This run uses the ASAP7 PDK with modified .lib files. The gates' delay, capacitance and power values were changed, so the results differ from those of the original ASAP7. The other PDK files (.lef, .gds, wire RC) are unchanged.

`src/rtl/sipo_ctrl_pkg.sv`:
```
// Shared definitions for the serial-in/parallel-out framing controller.
// Latency: n/a (types and constants only).
// Backpressure: n/a.
package sipo_ctrl_pkg;

   localparam int DEF_WIDTH = 4;

   // Framer state: waiting for a start bit, or collecting data bits.
   typedef enum logic {
      ST_IDLE  = 1'b0,
      ST_SHIFT = 1'b1
   } state_t;

endpackage

```
`src/rtl/sipo_shift_reg.sv`:
```
// WIDTH-bit left-shift register; new bit enters at the LSB.
// Latency: q reflects a shifted-in bit one clk after shift_en.
// Backpressure: none; holds its contents whenever shift_en is low.
module sipo_shift_reg
   import sipo_ctrl_pkg::*;
#(
   parameter int WIDTH = DEF_WIDTH
) (
   input  logic             clk,
   input  logic             rst_n,
   input  logic             shift_en,
   input  logic             d_in,
   output logic [WIDTH-1:0] q
);

   logic [WIDTH-1:0] r_q;

   // Shift one bit in from the right on each enabled clock.
   always_ff @(posedge clk or negedge rst_n) begin
      if (!rst_n) begin
         r_q <= '0;
      end else if (shift_en) begin
         r_q <= {r_q[WIDTH-2:0], d_in};
      end
   end

   assign q = r_q;

endmodule

```
`src/rtl/sipo_frame_ctrl.sv`:
```
// Start-bit framer: shifts WIDTH serial bits and presents them as a held word.
// Latency: word_out/word_valid update on the edge sampling the last data bit.
// Backpressure: valid/ready on word_out; a word completing while one is unaccepted is dropped and flagged in overrun.
module sipo_frame_ctrl
   import sipo_ctrl_pkg::*;
#(
   parameter int WIDTH = DEF_WIDTH,
   parameter int CNT_W = $clog2(WIDTH)
) (
   input  logic             clk,
   input  logic             rst_n,
   input  logic             d_in,
   input  logic             en,
   output logic [WIDTH-1:0] word_out,
   output logic             word_valid,
   input  logic             word_ready,
   output logic             busy,
   output logic             overrun,
   input  logic             clr_ovr
);

   state_t           r_state;
   state_t           w_state_nxt;
   logic [CNT_W-1:0] r_cnt;
   logic [WIDTH-1:0] r_word;
   logic             r_vld;
   logic             r_ovr;
   logic             w_start;
   logic             w_shift_en;
   logic             w_last;
   logic [WIDTH-1:0] w_sr;
   logic [WIDTH-1:0] w_word;
   logic             w_drop;
   // The oldest bit falls off the top as the last data bit arrives; it is never part of a word.
   logic             w_unused_msb;

   sipo_shift_reg #(.WIDTH(WIDTH)) u_sr (
      .clk      (clk),
      .rst_n    (rst_n),
      .shift_en (w_shift_en),
      .d_in     (d_in),
      .q        (w_sr)
   );

   // Completed word is formed from the register contents plus the bit on the line this cycle.
   assign w_word       = {w_sr[WIDTH-2:0], d_in};
   assign w_unused_msb = w_sr[WIDTH-1];
   assign w_drop       = w_last & r_vld & ~word_ready;

   // State register.
   always_ff @(posedge clk or negedge rst_n) begin
      if (!rst_n) begin
         r_state <= ST_IDLE;
      end else begin
         r_state <= w_state_nxt;
      end
   end

   // Next-state and per-cycle strobes: start detection, shift enable, last-bit detect.
   always_comb begin
      w_state_nxt = r_state;
      w_start     = 1'b0;
      w_shift_en  = 1'b0;
      w_last      = 1'b0;
      case (r_state)
         ST_IDLE: begin
            if (en && d_in) begin
               w_start     = 1'b1;
               w_state_nxt = ST_SHIFT;
            end
         end
         ST_SHIFT: begin
            if (en) begin
               w_shift_en = 1'b1;
               if (r_cnt == CNT_W'(WIDTH-1)) begin
                  w_last      = 1'b1;
                  w_state_nxt = ST_IDLE;
               end
            end
         end
         default: w_state_nxt = ST_IDLE;
      endcase
   end

   // Bit counter: cleared on frame start, advanced per data bit, parked at 0 after the last bit.
   always_ff @(posedge clk or negedge rst_n) begin
      if (!rst_n) begin
         r_cnt <= '0;
      end else if (w_start || w_last) begin
         r_cnt <= '0;
      end else if (w_shift_en) begin
         r_cnt <= r_cnt + CNT_W'(1);
      end
   end

   // Output word register with valid/ready; a completion can replace a word accepted in the same cycle.
   always_ff @(posedge clk or negedge rst_n) begin
      if (!rst_n) begin
         r_word <= '0;
         r_vld  <= 1'b0;
      end else if (w_last && !w_drop) begin
         r_word <= w_word;
         r_vld  <= 1'b1;
      end else if (r_vld && word_ready) begin
         r_vld  <= 1'b0;
      end
   end

   // Sticky overrun flag; a drop in the same cycle as a clear keeps it set.
   always_ff @(posedge clk or negedge rst_n) begin
      if (!rst_n) begin
         r_ovr <= 1'b0;
      end else if (w_drop) begin
         r_ovr <= 1'b1;
      end else if (clr_ovr) begin
         r_ovr <= 1'b0;
      end
   end

   assign word_out   = r_word;
   assign word_valid = r_vld;
   assign overrun    = r_ovr;
   assign busy       = (r_state == ST_SHIFT);

endmodule

```
`config.mk`:
```
export PLATFORM = asap7
export DESIGN_NAME = sipo_frame_ctrl
export DESIGN_NICKNAME = d
export VERILOG_FILES = /design/src/rtl/sipo_ctrl_pkg.sv /design/src/rtl/sipo_shift_reg.sv /design/src/rtl/sipo_frame_ctrl.sv
export SDC_FILE = /design/constraint.sdc
export NUM_CORES = 1
export LEC_CHECK = 0
export BC_NLDM_LIB_FILES = /design/modified/asap7sc7p5t_AO_RVT_FF_nldm_211120.lib /design/modified/asap7sc7p5t_INVBUF_RVT_FF_nldm_220122.lib /design/modified/asap7sc7p5t_OA_RVT_FF_nldm_211120.lib /design/modified/asap7sc7p5t_SIMPLE_RVT_FF_nldm_211120.lib /design/modified/asap7sc7p5t_SEQ_RVT_FF_nldm_220123.lib
export BUFFER_PORTS_ARGS = -buffer_cell BUFx4_ASAP7_75t_R
export CAP_MARGIN = 10
export CELL_PAD_IN_SITES_DETAIL_PLACEMENT = 1
export CELL_PAD_IN_SITES_GLOBAL_PLACEMENT = 1
export CORE_MARGIN = 1
export CORE_UTILIZATION = 42
export CORNER = BC
export CTS_CLUSTER_DIAMETER = 15
export CTS_CLUSTER_SIZE = 25
export DETAILED_ROUTE_END_ITERATION = 16
export PLACE_DENSITY = 0.85
export SLEW_MARGIN = 20
export SYNTH_ARGS = -nofsm -noshare
export SYNTH_HDL_FRONTEND = slang
export SYNTH_HIERARCHICAL = 1
export SYNTH_MINIMUM_KEEP_SIZE = 0
export SYNTH_SLANG_ARGS = --single-unit
```
`constraint.sdc`:
```
# times in ps, capacitances in fF
create_clock -name clk -period 170 [get_ports clk]
set_input_delay 17 -clock clk [delete_from_list [all_inputs] [get_ports clk]]
set_output_delay 17 -clock clk [all_outputs]
set_load 2 [all_outputs]
```
`asap7_excerpts/config.mk`:
```
# Excerpt of asap7/config.mk
# A value set with ?= is a default, which the design's own settings replace.
export DONT_USE_CELLS          = *x1p*_ASAP7* *xp*_ASAP7*
export DONT_USE_CELLS          += SDF* ICG*
export MIN_ROUTING_LAYER       ?= M2
export MIN_CLK_ROUTING_LAYER   ?= M4
export MAX_ROUTING_LAYER       ?= M7
```
`asap7_excerpts/tech.lef`:
```
# Excerpt of asap7/lef/asap7_tech_1x_201209.lef
LAYER M2
  TYPE ROUTING ;
  DIRECTION HORIZONTAL ;
  WIDTH 0.018 ;
  PITCH 0.045 0.036 ;
END M2
LAYER M3
  TYPE ROUTING ;
  DIRECTION VERTICAL ;
  PITCH 0.036 ;
  WIDTH 0.018 ;
END M3
LAYER M4
  TYPE ROUTING ;
  DIRECTION HORIZONTAL ;
  PITCH 0.048 ;
  WIDTH 0.024 ;
END M4
LAYER M5
  TYPE ROUTING ;
  DIRECTION VERTICAL ;
  PITCH 0.048 ;
  WIDTH 0.024 ;
END M5
LAYER M6
  TYPE ROUTING ;
  DIRECTION HORIZONTAL ;
  PITCH 0.064 ;
  WIDTH 0.032 ;
END M6
LAYER M7
  TYPE ROUTING ;
  DIRECTION VERTICAL ;
  PITCH 0.064 ;
  WIDTH 0.032 ;
  TYPE ROUTING ;
  DIRECTION VERTICAL ;
END M7
# Excerpt of asap7/lef/asap7sc7p5t_28_R_1x_220121a.lef
SITE asap7sc7p5t
  CLASS CORE ;
  SIZE 0.054 BY 0.270 ;
END asap7sc7p5t
```
`asap7_excerpts/setRC.tcl`:
```
# Excerpt of asap7/setRC.tcl
# kohm/um and fF/um, for estimates until the routed wires are extracted.
set_layer_rc -layer M2 -resistance 4.62311E-02 -capacitance 1.84542E-01
set_layer_rc -layer M3 -resistance 3.63251E-02 -capacitance 1.53955E-01
set_layer_rc -layer M4 -resistance 2.03083E-02 -capacitance 1.89434E-01
set_layer_rc -layer M5 -resistance 1.93005E-02 -capacitance 1.71593E-01
set_layer_rc -layer M6 -resistance 1.18619E-02 -capacitance 1.76146E-01
set_layer_rc -layer M7 -resistance 1.25311E-02 -capacitance 1.47030E-01
set_wire_rc -signal -resistance 3.23151E-02 -capacitance 1.73323E-01
set_wire_rc -clock -resistance 5.13971E-02 -capacitance 1.44549E-01
```
`asap7_excerpts/modified/cells.lib`:
```
/* modified .lib: these are not the original PDK's values */
/* An excerpt, not the whole library; the values are the modified ones that the flow read. It holds,
   for a selection of cell families, the type with the most instances after synthesis of the first
   run. It also covers part of the worst setup path after layout of the first run. Delay tables are
   given for some arcs of that path, cut to the rows and columns near its slews and loads. Of an
   arc's conditions, only those that set its delay on the path are kept. The other tables are
   samples, cut to their first index points. Units and nominal conditions, the same in each file,
   are given once. Everything else is left out. */
/* /design/modified/asap7sc7p5t_AO_RVT_FF_nldm_211120.lib (modified) */
library (asap7sc7p5t_AO_RVT_FF_nldm_211120) {
  delay_model : table_lookup;
  capacitive_load_unit (1,ff);
  leakage_power_unit : "1pW";
  time_unit : "1ps";
  voltage_unit : "1V";
  nom_voltage : 0.77;
  lu_table_template (delay_template_7x7_x1) {
    variable_1 : input_net_transition;
    variable_2 : total_output_net_capacitance;
  }
  cell (AO21x1_ASAP7_75t_R) {
    area : 0.08748;
    leakage_power () {
      value : 193.556;
    }
    pin (Y) {
      direction : output;
      function : "(A1 * A2) + (B)";
      timing () {
        related_pin : "A1";
        timing_sense : positive_unate;
        timing_type : combinational;
        cell_rise (delay_template_7x7_x1) {
          index_1 ("5, 10");
          index_2 ("0.72, 1.44, 2.88");
          values ( \
            "9.72135, 11.5147, 14.7269", \
            "10.4135, 12.2098, 15.4178" \
          );
        }
      }
    }
    pin (A1) {
      direction : input;
      capacitance : 0.489806;
    }
    pin (A2) {
      direction : input;
      capacitance : 0.500997;
    }
    pin (B) {
      direction : input;
      capacitance : 0.501226;
    }
  }
}
/* /design/modified/asap7sc7p5t_INVBUF_RVT_FF_nldm_220122.lib (modified) */
library (asap7sc7p5t_INVBUF_RVT_FF_nldm_211120) {
  lu_table_template (delay_template_7x7_x1) {
    variable_1 : input_net_transition;
    variable_2 : total_output_net_capacitance;
  }
  cell (BUFx6f_ASAP7_75t_R) {
    area : 0.1458;
    leakage_power () {
      value : 362.693;
    }
    pin (Y) {
      direction : output;
      function : "A";
      timing () {
        related_pin : "A";
        timing_sense : positive_unate;
        timing_type : combinational;
        cell_rise (delay_template_7x7_x1) {
          index_1 ("5, 10");
          index_2 ("2.88, 5.76, 11.52");
          values ( \
            "11.2914, 13.0071, 15.974", \
            "12.8828, 14.5898, 17.5309" \
          );
        }
      }
    }
    pin (A) {
      direction : input;
      capacitance : 1.11985;
    }
  }
  cell (INVx1_ASAP7_75t_R) {
    area : 0.04374;
    leakage_power () {
      value : 41.7487;
    }
    pin (Y) {
      direction : output;
      function : "!A";
      timing () {
        related_pin : "A";
        timing_sense : negative_unate;
        timing_type : combinational;
        cell_rise (delay_template_7x7_x1) {
          index_1 ("5, 10, 20");
          index_2 ("0.72, 1.44, 2.88");
          values ( \
            "5.19954, 7.1766, 11.048", \
            "6.6792, 8.86013, 12.7141", \
            "8.7732, 11.6701, 16.235" \
          );
        }
      }
    }
    pin (A) {
      direction : input;
      capacitance : 0.717902;
    }
  }
}
/* /design/modified/asap7sc7p5t_OA_RVT_FF_nldm_211120.lib (modified) */
library (asap7sc7p5t_OA_RVT_FF_nldm_211120) {
  lu_table_template (delay_template_7x7_x1) {
    variable_1 : input_net_transition;
    variable_2 : total_output_net_capacitance;
  }
  power_lut_template (power_template_7x7_x1) {
    variable_1 : input_transition_time;
    variable_2 : total_output_net_capacitance;
  }
  cell (OA21x2_ASAP7_75t_R) {
    area : 0.10206;
    leakage_power () {
      value : 277.04;
    }
    pin (Y) {
      direction : output;
      function : "(A1 * B) + (A2 * B)";
      timing () {
        related_pin : "B";
        timing_sense : positive_unate;
        timing_type : combinational;
        when : "(A1 * !A2)";
        cell_rise (delay_template_7x7_x1) {
          index_1 ("10, 20, 40");
          index_2 ("1.44, 2.88");
          values ( \
            "12.3399, 14.1754", \
            "13.6308, 15.4637", \
            "15.6334, 17.5141" \
          );
        }
      }
      internal_power () {
        related_pin : "B";
        when : "(!A1 * A2)";
        rise_power (power_template_7x7_x1) {
          index_1 ("5, 10, 20");
          index_2 ("1.44, 2.88");
          values ( \
            "0.238788, 0.249839", \
            "0.232299, 0.242617", \
            "0.227069, 0.234452" \
          );
        }
      }
    }
    pin (A1) {
      direction : input;
      capacitance : 0.451401;
    }
    pin (A2) {
      direction : input;
      capacitance : 0.473398;
    }
    pin (B) {
      direction : input;
      capacitance : 0.464514;
    }
  }
}
/* /design/modified/asap7sc7p5t_SIMPLE_RVT_FF_nldm_211120.lib (modified) */
library (asap7sc7p5t_SIMPLE_RVT_FF_nldm_250407) {
  lu_table_template (delay_template_7x7) {
    variable_1 : input_net_transition;
    variable_2 : total_output_net_capacitance;
  }
  power_lut_template (power_template_7x7) {
    variable_1 : input_transition_time;
    variable_2 : total_output_net_capacitance;
  }
  cell (AND2x2_ASAP7_75t_R) {
    area : 0.08748;
    cell_leakage_power : 151.707;
    leakage_power () {
      value : 151.707;
    }
    pin (Y) {
      direction : output;
      function : "(A * B)";
      timing () {
        related_pin : "A";
        timing_sense : positive_unate;
        timing_type : combinational;
        cell_rise (delay_template_7x7) {
          index_1 ("5, 10, 20");
          index_2 ("1.44, 2.88, 5.76");
          values ( \
            "13.6336, 15.9681, 19.9951", \
            "14.5436, 16.8759, 20.8976", \
            "16.1677, 18.5123, 22.5459" \
          );
        }
      }
    }
    pin (A) {
      direction : input;
      capacitance : 0.554216;
    }
    pin (B) {
      direction : input;
      capacitance : 0.565471;
    }
  }
  cell (NAND2x1_ASAP7_75t_R) {
    area : 0.08748;
    cell_leakage_power : 164.301;
    leakage_power () {
      value : 164.301;
    }
    pin (Y) {
      direction : output;
      function : "(!A) + (!B)";
      timing () {
        related_pin : "B";
        timing_sense : negative_unate;
        timing_type : combinational;
        cell_rise (delay_template_7x7) {
          index_1 ("40, 80");
          index_2 ("0.72, 1.44");
          values ( \
            "10.5305, 13.4221", \
            "14.4172, 18.2247" \
          );
        }
      }
      internal_power () {
        related_pin : "B";
        rise_power (power_template_7x7) {
          index_1 ("5, 10");
          index_2 ("0.72, 1.44");
          values ( \
            "0.214963, 0.235024", \
            "0.196059, 0.213464" \
          );
        }
      }
    }
    pin (A) {
      direction : input;
      capacitance : 0.863184;
    }
    pin (B) {
      direction : input;
      capacitance : 0.86444;
    }
  }
  cell (NOR2x1_ASAP7_75t_R) {
    area : 0.08748;
    cell_leakage_power : 100.003;
    leakage_power () {
      value : 100.003;
    }
    pin (Y) {
      direction : output;
      function : "(!A * !B)";
      timing () {
        related_pin : "A";
        timing_sense : negative_unate;
        timing_type : combinational;
        cell_fall (delay_template_7x7) {
          index_1 ("20, 40, 80");
          index_2 ("0.72, 1.44, 2.88");
          values ( \
            "13.676, 16.5771, 21.4426", \
            "17.6042, 21.422, 27.7452", \
            "22.9386, 27.8432, 36.1916" \
          );
        }
      }
    }
    pin (A) {
      direction : input;
      capacitance : 1.04586;
    }
    pin (B) {
      direction : input;
      capacitance : 1.06002;
    }
  }
  cell (OR3x1_ASAP7_75t_R) {
    area : 0.08748;
    cell_leakage_power : 84.4558;
    leakage_power () {
      value : 84.4558;
    }
    pin (Y) {
      direction : output;
      function : "(A) + (B) + (C)";
    }
    pin (A) {
      direction : input;
      capacitance : 0.483734;
    }
    pin (B) {
      direction : input;
      capacitance : 0.453758;
    }
    pin (C) {
      direction : input;
      capacitance : 0.478238;
    }
  }
  cell (OR5x1_ASAP7_75t_R) {
    area : 0.11664;
    pin (Y) {
      direction : output;
      function : "(A) + (B) + (C) + (D) + (E)";
      timing () {
        related_pin : "E";
        timing_sense : positive_unate;
        timing_type : combinational;
        cell_fall (delay_template_7x7) {
          index_1 ("5, 10, 20");
          index_2 ("5.76, 11.52");
          values ( \
            "54.6196, 71.2667", \
            "55.56, 72.2077", \
            "57.1838, 73.8322" \
          );
        }
      }
    }
    pin (A) {
      direction : input;
      capacitance : 0.419832;
    }
    pin (B) {
      direction : input;
      capacitance : 0.386634;
    }
    pin (C) {
      direction : input;
      capacitance : 0.385151;
    }
    pin (D) {
      direction : input;
      capacitance : 0.385451;
    }
    pin (E) {
      direction : input;
      capacitance : 0.41562;
    }
  }
  cell (TIEHIx1_ASAP7_75t_R) {
    area : 0.04374;
    cell_leakage_power : 1.91996;
    leakage_power () {
      value : 1.91996;
    }
    pin (H) {
      direction : output;
      function : "1";
    }
  }
}
/* /design/modified/asap7sc7p5t_SEQ_RVT_FF_nldm_220123.lib (modified) */
library (asap7sc7p5t_SEQ_RVT_FF_nldm_220123) {
  lu_table_template (delay_template_7x7) {
    variable_1 : input_net_transition;
    variable_2 : total_output_net_capacitance;
  }
  power_lut_template (passive_power_template_7x1) {
    variable_1 : input_transition_time;
  }
  cell (DFFASRHQNx1_ASAP7_75t_R) {
    area : 0.37908;
    leakage_power () {
      value : 331.768;
    }
    pin (QN) {
      direction : output;
      function : "IQN";
      timing () {
        related_pin : "CLK";
        timing_sense : non_unate;
        timing_type : rising_edge;
        cell_rise (delay_template_7x7) {
          index_1 ("5, 10, 20");
          index_2 ("2.88, 5.76");
          values ( \
            "42.1379, 50.9449", \
            "43.5284, 52.3336", \
            "45.9924, 54.8003" \
          );
        }
      }
    }
    pin (CLK) {
      direction : input;
      capacitance : 0.347175;
      internal_power () {
        when : "(!D * !RESETN * !SETN * !QN)";
        rise_power (passive_power_template_7x1) {
          index_1 ("5, 10");
          values ( \
            "0.418125, 0.412075" \
          );
        }
      }
    }
    pin (D) {
      direction : input;
      capacitance : 0.430166;
    }
    pin (RESETN) {
      direction : input;
      capacitance : 0.554007;
    }
    pin (SETN) {
      direction : input;
      capacitance : 0.803477;
    }
    ff (IQN,IQNN) {
      clear : "!SETN";
      clocked_on : "CLK";
      next_state : "!D";
      preset : "!RESETN";
    }
  }
}
```
# results with the modified .lib
## Cells and area after synthesis of the first run, for the excerpt's cell types

Instances and area:

| cell type | count | area (µm²) |
|---|---|---|
| DFFASRHQNx1 | 13 | 4.928 |
| INVx1 | 13 | 0.569 |
| OA21x2 | 8 | 0.816 |
| NAND2x1 | 8 | 0.700 |
| AO21x1 | 3 | 0.262 |
| NOR2x1 | 3 | 0.262 |
| BUFx6f | 2 | 0.292 |
| AND2x2 | 2 | 0.175 |
| OR3x1 | 2 | 0.175 |
| TIEHIx1 | 2 | 0.087 |
| OR5x1 | 1 | 0.117 |
| other types (3) | 5 | 0.554 |
| total | 62 | 8.938 |

## Slew, load and delay along the final worst setup path of the first run

With extracted wires. A load is pins plus wire; the timer also models wire resistance, so a delay can differ from the table's value at that load.

- Path type: register -> register
- Launch clock arrival: 27.8 ps

Arc by arc:

| cell type | timing arc | transitions | input wire delay (ps) | input transition (ps) | fanout | output load (fF) | arc delay (ps) |
|---|---|---|---|---|---|---|---|
| DFFASRHQNx1 | CLK -> QN | rise -> rise | 0.0 | 12.2 | 4 | 3.34 | 45.4 |
| NOR2x1 | A -> Y | rise -> fall | 0.2 | 27.8 | 1 | 0.45 | 14.0 |
| OR5x1 | E -> Y | fall -> fall | 0.0 | 14.3 | 8 | 6.02 | 56.7 |
| NAND2x1 | B -> Y | fall -> rise | 0.7 | 44.4 | 1 | 0.63 | 10.6 |
| OA21x2 | B -> Y | rise -> rise | 0.1 | 11.4 | 1 | 0.47 | 11.3 |

- Data arrival time: 166.8 ps
- Data required time: 186.0 ps
- Slack: 19.3 ps

# results with the modified .lib
==> results of run 1 <==
[final cells by class]
cell class              count  share of cell area [%]
multi-input cells          30                    26.0
flip-flops and latches     12                    41.1
clock buffers               3                    1.98
repair buffers             15                    13.0
tie cells                  12                    4.74
inverters                  12                    4.74
well taps                  32                    8.43
[sequential cells by signal, summed over array words and instances (netlist names)]
signal      flops
u_sr/q          3
overrun         1
word_valid      1
r_cnt           2
word_out        4
busy            1
[worst paths after layout]
path	slack (ps)	from	to
worst max-delay path	19	word_valid$_DFFE_PN0P_	word_out[3]$_DFFE_PN0P_
min in group clk	6	d_in	word_out[0]$_DFFE_PN0P_
max in group asynchronous	158	rst_n	word_out[2]$_DFFE_PN0P_
worst max register to register	19	word_valid$_DFFE_PN0P_	word_out[3]$_DFFE_PN0P_
worst min-delay path	0.4	rst_n	u_sr/q[1]$_DFFE_PN0P_
worst min register to register	32	overrun$_DFFE_PN0P_	overrun$_DFFE_PN0P_
[power groups by stage]
stage | combinational, W | sequential, W | clock, W
3_5_place_dp | 0.000203 | 0.000256 | 0
5_1_grt | 0.000214 | 0.000257 | 0.0000617
4_1_cts | 0.000206 | 0.000253 | 0.0000588
3_3_place_gp | 0.000199 | 0.000256 | 0
2_1_floorplan | 0.000146 | 0.000251 | 0
6_report | 0.000204 | 0.000253 | 0.0000583
[per-stage QoR]
| stage | total power (W) | hold slack, ps |
|---|---|---|
| CTS | 0.000518 | 0.472 |
| global route | 0.000532 | 0.497 |
| finish | 0.000515 | 0.394 |
| floorplan | 0.000397 | 1.62 |
| global placement | 0.000454 | 25.0 |
| detailed placement | 0.000459 | 25.8 |
[per-layer routing]
metal / vias to the layer above / global-route usage [%]
M4: 13 / 1.52
M6: 0 / 0
M5: 0 / 3.83
M1: 220 / -
M2: 313 / 7.93
M3: 34 / 10.1
M7: - / 0
[repair_timing]
item                      CTS  global route
setup buffers               0             0
hold buffers                3             0
hold endpoints to repair   14             0
[placed cells by master (no fill, tap or decap), drive strengths merged]
cell type / count
INV: 12
OAI21: 3
NOR2: 3
TIEHI: 12
OR4: 1
AND2: 2
BUF: 18
AO21: 4
DFFASRHQN: 12
OR3: 2
NAND2: 7
OA21: 7
OR5: 1
[critical path, delay by kind of cell (launching register included)]
family,cells,cell delay (ps)
AOI/OAI and AO/OA,1,11
DFF,1,45
and+or+nand+nor,3,81
==> impl_metrics.json, run 1 <==
{
  "status": "completed",
  "max-clock-path-buffers": 2,
  "pwr-share-clk_pct": 11.3,
  "p_int_w": 0.000378,
  "arrival_ps": 167,
  "wl_m2_um": 45,
  "seqPwrFrac_pct": 49.2,
  "path_class": "flip-flop to flip-flop",
  "htree_levels": 1,
  "core_area_um2": 18.9,
  "fin_skew_ps": 1.15,
  "path_clk_slew_ps": 12,
  "p_switching_w": 0.000138,
  "min_period_ps": 151,
  "track_usage_pct": 4.75,
  "synth_cells": 58,
  "reg2regPathDepth": 4,
  "grt_overflow": 0,
  "dr_wl_m4_um": 13,
  "fin_cells": 116,
  "ir_worst_vdd_mv": 11.1,
  "cts_resized": 0,
  "die_x_um": 6.45,
  "antennaDiodeCount": 0,
  "ys_warn_count": 33,
  "top_layer_used": "M5",
  "ant_nets": 0,
  "cts-root-buf": "BUFx2",
  "maxCapViolations": 0,
  "place_hpwl_um": 112,
  "worstSetupEndpointType": "flip-flop",
  "critical-path-slowest-cell": "OR5x1",
  "drc": 0,
  "worstSkewPairLatency_ps": 28,
  "setup_tns_ps": 0,
  "syn-cell-area_um2": 8.33,
  "slew_violations": 0,
  "row_count": 16,
  "initial_utilization_pct": 44.1,
  "pre_cts_ws_ps": 20.3,
  "combPwrFrac_pct": 39.5,
  "dieArea_um2": 41.6,
  "p_per_area_nw_per_um2": 46600,
  "slew_headroom_pct": 85.8,
  "grt_pass1_wl_um": 247,
  "routed_wl_um": 141,
  "cp-start-kind": "flip-flop",
  "worst_slack_ps": 19.3,
  "io_buffers": 12,
  "fmax_mhz": 6630,
  "crit_chain": "NOR2x1 -> OR5x1 -> NAND2x1 -> OA21x2",
  "cts_tree": "built",
  "drive_above_1_share_pct": 33.3,
  "routed_via_density": 5.00,
  "m3WireLength_um": 72,
  "area_delta_synth_final_pct": 32.9,
  "min_path_type": "primary input to async pin",
  "nets": 92,
  "critPathMaxStageDelay_ps": 57,
  "dpl_cell_area_um2": 10.6,
  "wl_per_cell_um": 1.22,
  "p_sw_share_pct": 26.7,
  "grt_max_degree": 13,
  "multi_input_area_um2": 2.87,
  "io_pins": 13,
  "rsz0062_at_grt": "no",
  "fin_util_pct": 58.6,
  "drt_iter0_markers": 0,
  "hold_violations": 0,
  "grt_pass1_vias": 619,
  "place.gp.congestion": 0.477,
  "fillers": 137,
  "required_ps": 186,
  "syn_avg_cell_area_um2": 0.144,
  "p_leak_nw": 8.78,
  "vias": 580,
  "worst_pin_slew_ps": 45.4,
  "clock-sinks": 12,
  "first_pass_iters": 1,
  "fp.dieH_um": 6.45,
  "numPlacedInstances": 110,
  "report.final.setup_viol": 0,
  "fin_crit_sh_pct": 88.7,
  "fin_area_um2": 11.1,
  "regArea_um2": 4.55,
  "cts_buffers": 3,
  "path_max_fanout": 8
}
(Power assumes the default switching activity.)
==> inputs of run 2 (changes only) <==
- clock period: 170 -> 140 ps (I/O delays scaled with it)
# results with the modified .lib
==> impl_metrics.json, run 2 (same netlist as run 1, synthesis figures left out) <==
{
  "status": "completed",
  "fin_skew_ps": 0.514,
  "slew_headroom_pct": 90.4,
  "fp.dieH_um": 6.45,
  "place_hpwl_um": 116,
  "grt_max_degree": 13,
  "mostFrequentLayoutCells": "12 x INVx1, 12 x DFFASRHQNx1, 12 x TIEHIx1, 12 x BUFx4",
  "io_pins": 13,
  "p_leak_nw": 9.35,
  "setup_tns_ps": 0,
  "initial_utilization_pct": 44.1,
  "cp-start-kind": "flip-flop",
  "worst_slack_ps": 6.28,
  "grt_pass1_vias": 626,
  "ir_worst_vdd_mv": 11.4,
  "routed_wl_um": 144,
  "cts_setup_buffers": 0,
  "ant_nets": 0,
  "drt_iter0_markers": 3,
  "path_clk_slew_ps": 13,
  "clock-sinks": 12,
  "fin_crit_sh_pct": 95.5,
  "routed_via_density": 4.63,
  "min_path_type": "primary input to flip-flop",
  "pre_cts_ws_ps": -1.82,
  "min_period_ps": 134,
  "max-clock-path-buffers": 2,
  "maxCapViolations": 0,
  "arrival_ps": 151,
  "fmax_mhz": 7480,
  "place.gp.congestion": 0.472,
  "p_per_area_nw_per_um2": 57000,
  "core_area_um2": 18.9,
  "grt_overflow": 0,
  "worstSkewPairLatency_ps": 28,
  "cts_buffers": 3,
  "worst_pin_slew_ps": 30.7,
  "path_class": "flip-flop to flip-flop",
  "critPathMaxStageDelay_ps": 57,
  "slew_violations": 0,
  "antennaDiodeCount": 0,
  "io_buffers": 12,
  "r2r_setup_slack_ps": 6,
  "cts_tree": "built",
  "fillers": 150,
  "area_delta_synth_final_pct": 37.1,
  "rsz0062_at_grt": "no",
  "largest_register_ffs": 4,
  "grt_pass1_wl_um": 252,
  "path_max_fanout": 8,
  "report.final.setup_viol": 0,
  "cts-root-buf": "BUFx2",
  "drive_above_1_share_pct": 37.5,
  "fin_util_pct": 60.4,
  "critical-path-slowest-cell": "OR5x2",
  "drc": 0,
  "die_x_um": 6.45,
  "first_pass_iters": 2,
  "crit_chain": "OR5x2 -> NAND2x1 -> OA21x2",
  "row_count": 16,
  "track_usage_pct": 4.95,
  "worstSetupEndpointType": "flip-flop",
  "nets": 96,
  "wl_per_cell_um": 1.20,
  "required_ps": 157,
  "dieArea_um2": 41.6,
  "hold_violations": 0,
  "htree_levels": 1,
  "vias": 555
}
-- run 2: changes by cell type in the layout (fill, tap and decap cells not counted) --
cell	delta
BUFx2	+1
OR5x1	-1
BUFx3	+3
OR5x2	+1
-- run 2: report_power, final --
group	switching [W]	internal, W	total [W]
registers	0.0000416	0.000259	0.000300
clock network	0.0000319	0.0000398	0.0000716
logic	0.0000980	0.000181	0.000279
total	0.000172	0.000479	0.000651
-- run 2: layer usage --
layer	routed length [um]	track usage, %
M3	79	11.0
M4	7	1.52
M5	7	3.31
M7	0	0
M6	0	0
M2	49	8.29
-- run 2: per-stage QoR --
stage	hold WS, ps	total power, W	cell area [um2]	std cells
after global placement	21.7	0.000575	10.9	113
after detailed placement	21.7	0.000580	10.9	113
final	2.59	0.000651	11.4	120
after floorplan	-1.38	0.000482	8.76	68
after CTS	2.55	0.000652	11.4	120
after global routing	1.80	0.000673	11.4	120
-- run 2: worst max-delay path: cells and delay by family (launching register included) --
kind | cells | cell delay [ps]
AOI/OAI and AO/OA | 1 | 11
DFF | 1 | 45
and+or+nand+nor | 2 | 66
-- run 2: timing repair --
| action | in CTS | in global routing |
|---|---|---|
| hold buffers | 4 | 0 |
| resized for setup | 1 | 0 |
| endpoints found under the setup margin | 4 | 2 |
| pin swaps | 2 | 1 |
| hold endpoints to repair | 14 | 0 |
-- run 2: path summary, 6_finish.rpt --
path,start,endpoint,cells after the start
worst max-delay path,r_cnt[1]$_DFFE_PN0P_,word_out[2]$_DFFE_PN0P_,3
worst min register to register,overrun$_DFFE_PN0P_,overrun$_DFFE_PN0P_,1
worst max register to register,r_cnt[1]$_DFFE_PN0P_,word_out[2]$_DFFE_PN0P_,3
min in group asynchronous,rst_n,u_sr/q[1]$_DFFE_PN0P_,3
worst min-delay path,d_in,word_out[0]$_DFFE_PN0P_,2
max in group asynchronous,rst_n,overrun$_DFFE_PN0P_,3
-- run 2: cell type report --
cell class,instances,area (um2),share of cell area (%)
sequential,12,4.55,39.8
multi-input combinational,30,2.89,25.3
timing repair buffer,19,1.78,15.6
tap,32,0.933,8.17
inverter,12,0.525,4.60
tie,12,0.525,4.60
clock buffer,3,0.219,1.92
==> inputs of run 3 (changes only) <==
- ABC_AREA: default -> 1
- CORE_UTILIZATION: 42 -> 44
- PLACE_DENSITY: 0.85 -> 0.86
# results with the modified .lib
==> impl_metrics.json, run 3 <==
{
  "fin_skew_ps": 1.27,
  "cts_resized": 0,
  "fillers": 155,
  "drt_iter0_markers": 3,
  "required_ps": 126,
  "fin_cells": 125,
  "area_delta_synth_final_pct": 31.5,
  "maxCapViolations": 0,
  "ys_warn_count": 33,
  "min_from": "clr_ovr",
  "htree_levels": 1,
  "place_hpwl_um": 123,
  "ir_worst_vdd_mv": 15.5,
  "syn-cell-area_um2": 9.52,
  "io_buffers": 12,
  "slew_violations": 0,
  "mostFrequentLayoutCells": "12 x INVx1, 12 x DFFASRHQNx1, 12 x TIEHIx1, 12 x BUFx4, 10 x OAI21x1",
  "io_pins": 13,
  "first_pass_iters": 2,
  "pwr-share-clk_pct": 11.0,
  "reg2regPathDepth": 5,
  "cp-start-kind": "flip-flop",
  "path_max_fanout": 3,
  "numPlacedInstances": 117,
  "setup_tns_ps": 0,
  "max-clock-path-buffers": 2,
  "path_class": "flip-flop to primary output",
  "antennaDiodeCount": 0,
  "initial_utilization_pct": 48.0,
  "cts_tree": "built",
  "seqPwrFrac_pct": 43.3,
  "fin_crit_sh_pct": 82.7,
  "worst_pin_slew_ps": 36.7,
  "rsz0062_at_grt": "no",
  "dieArea_um2": 44.2,
  "worstSetupEndpointType": "primary output",
  "grt_pass1_wl_um": 274,
  "clock-sinks": 12,
  "report.final.setup_viol": 0,
  "critical_path.reg2reg.startpoint": "busy$_DFF_PN0_",
  "worstSkewPairLatency_ps": 28,
  "drive_above_1_share_pct": 38.7,
  "grt_max_degree": 13,
  "wl_per_cell_um": 1.17,
  "min_period_ps": 116,
  "holdWs_ps": 5.39,
  "die_x_um": 6.65,
  "p_sw_share_pct": 34.4,
  "rr_endpoint": "busy$_DFF_PN0_",
  "p_per_area_nw_per_um2": 54100,
  "ant_nets": 0,
  "path_clk_slew_ps": 13,
  "syn_avg_cell_area_um2": 0.149,
  "routed_via_density": 4.61,
  "r2r_setup_slack_ps": 27,
  "place.gp.congestion": 0.469,
  "p_int_w": 0.000445,
  "cts_buffers": 3,
  "p_switching_w": 0.000233,
  "nets": 100,
  "combPwrFrac_pct": 45.7,
  "fp.dieH_um": 6.65,
  "largest_register_ffs": 4,
  "fmax_mhz": 8640,
  "p_leak_nw": 10.5,
  "synth_cells": 64,
  "min_to": "overrun$_DFFE_PN0P_",
  "vias": 576,
  "row_count": 16,
  "grt_pass1_vias": 600,
  "hold_violations": 0,
  "routed_wl_um": 146,
  "track_usage_pct": 5.21,
  "slew_headroom_pct": 88.5,
  "status": "completed",
  "drc": 0,
  "hold_depth": 3,
  "cts-root-buf": "BUFx2",
  "arrival_ps": 102,
  "min_path_type": "primary input to flip-flop",
  "core_area_um2": 19.8,
  "grt_overflow": 0
}
run 3: timing repair:
item / in CTS / in global routing
hold buffers: 4 / 0
hold endpoints to repair: 14 / 0
setup buffers: 0 / 0
run 3: worst max path at each step:
stage | from | depth (start not counted) | endpoint
after global placement | busy$_DFF_PN0_ | 5 | busy$_DFF_PN0_
after floorplan | busy$_DFF_PN0_ | 7 | u_sr/q[1]$_DFFE_PN0P_
final | busy$_DFF_PN0_ | 2 | busy
after CTS | busy$_DFF_PN0_ | 2 | busy
after detailed placement | busy$_DFF_PN0_ | 5 | busy$_DFF_PN0_
after global routing | busy$_DFF_PN0_ | 2 | busy
run 3: power groups by stage:
stage / combinational (W) / clock (W) / sequential, W
floorplan: 0.000228 / 0 / 0.000294
global placement: 0.000306 / 0 / 0.000296
detailed placement: 0.000310 / 0 / 0.000298
CTS: 0.000314 / 0.0000767 / 0.000294
global route: 0.000327 / 0.0000808 / 0.000297
finish: 0.000310 / 0.0000748 / 0.000293
run 3: through the flow:
step | instance area (um2) | total power, W | utilization [%] | setup slack (ps)
5_1_grt | 12.5 | 0.000705 | 63.2 | 20.7
3_3_place_gp | 12.0 | 0.000602 | 60.4 | 30.7
6_report | 12.5 | 0.000678 | 63.2 | 24.3
4_1_cts | 12.5 | 0.000685 | 63.2 | 23.3
2_1_floorplan | 9.96 | 0.000522 | - | 28.6
3_5_place_dp | 12.0 | 0.000608 | 60.4 | 28.4
run 3: cell type report:
type                            instances  area (um2)  share of cell area, %
Sequential cell                        12        4.55                   36.3
Multi-Input combinational cell         30        3.60                   28.8
Timing Repair Buffer                   16        1.52                   12.1
Inverter                               19        1.14                   9.08
Tap cell                               32       0.933                   7.45
Tie cell                               12       0.525                   4.19
Clock buffer                            3       0.219                   1.75
Clock inverter                          1      0.0437                  0.349
run 3: worst max-delay path, cell delays in order (launching register included):
cell and delay, ps:
DFFASRHQNx1 45, INVx4 9, BUFx4 19
run 3: layer usage:
layer / GRT usage [%] / vias up / wire [um]
M7: 0 / - / 0
M4: 2.91 / 6 / 16
M1: - / 231 / -
M2: 9.74 / 316 / 50
M3: 10.5 / 23 / 74
M6: 0 / 0 / 0
M5: 2.58 / 0 / 4
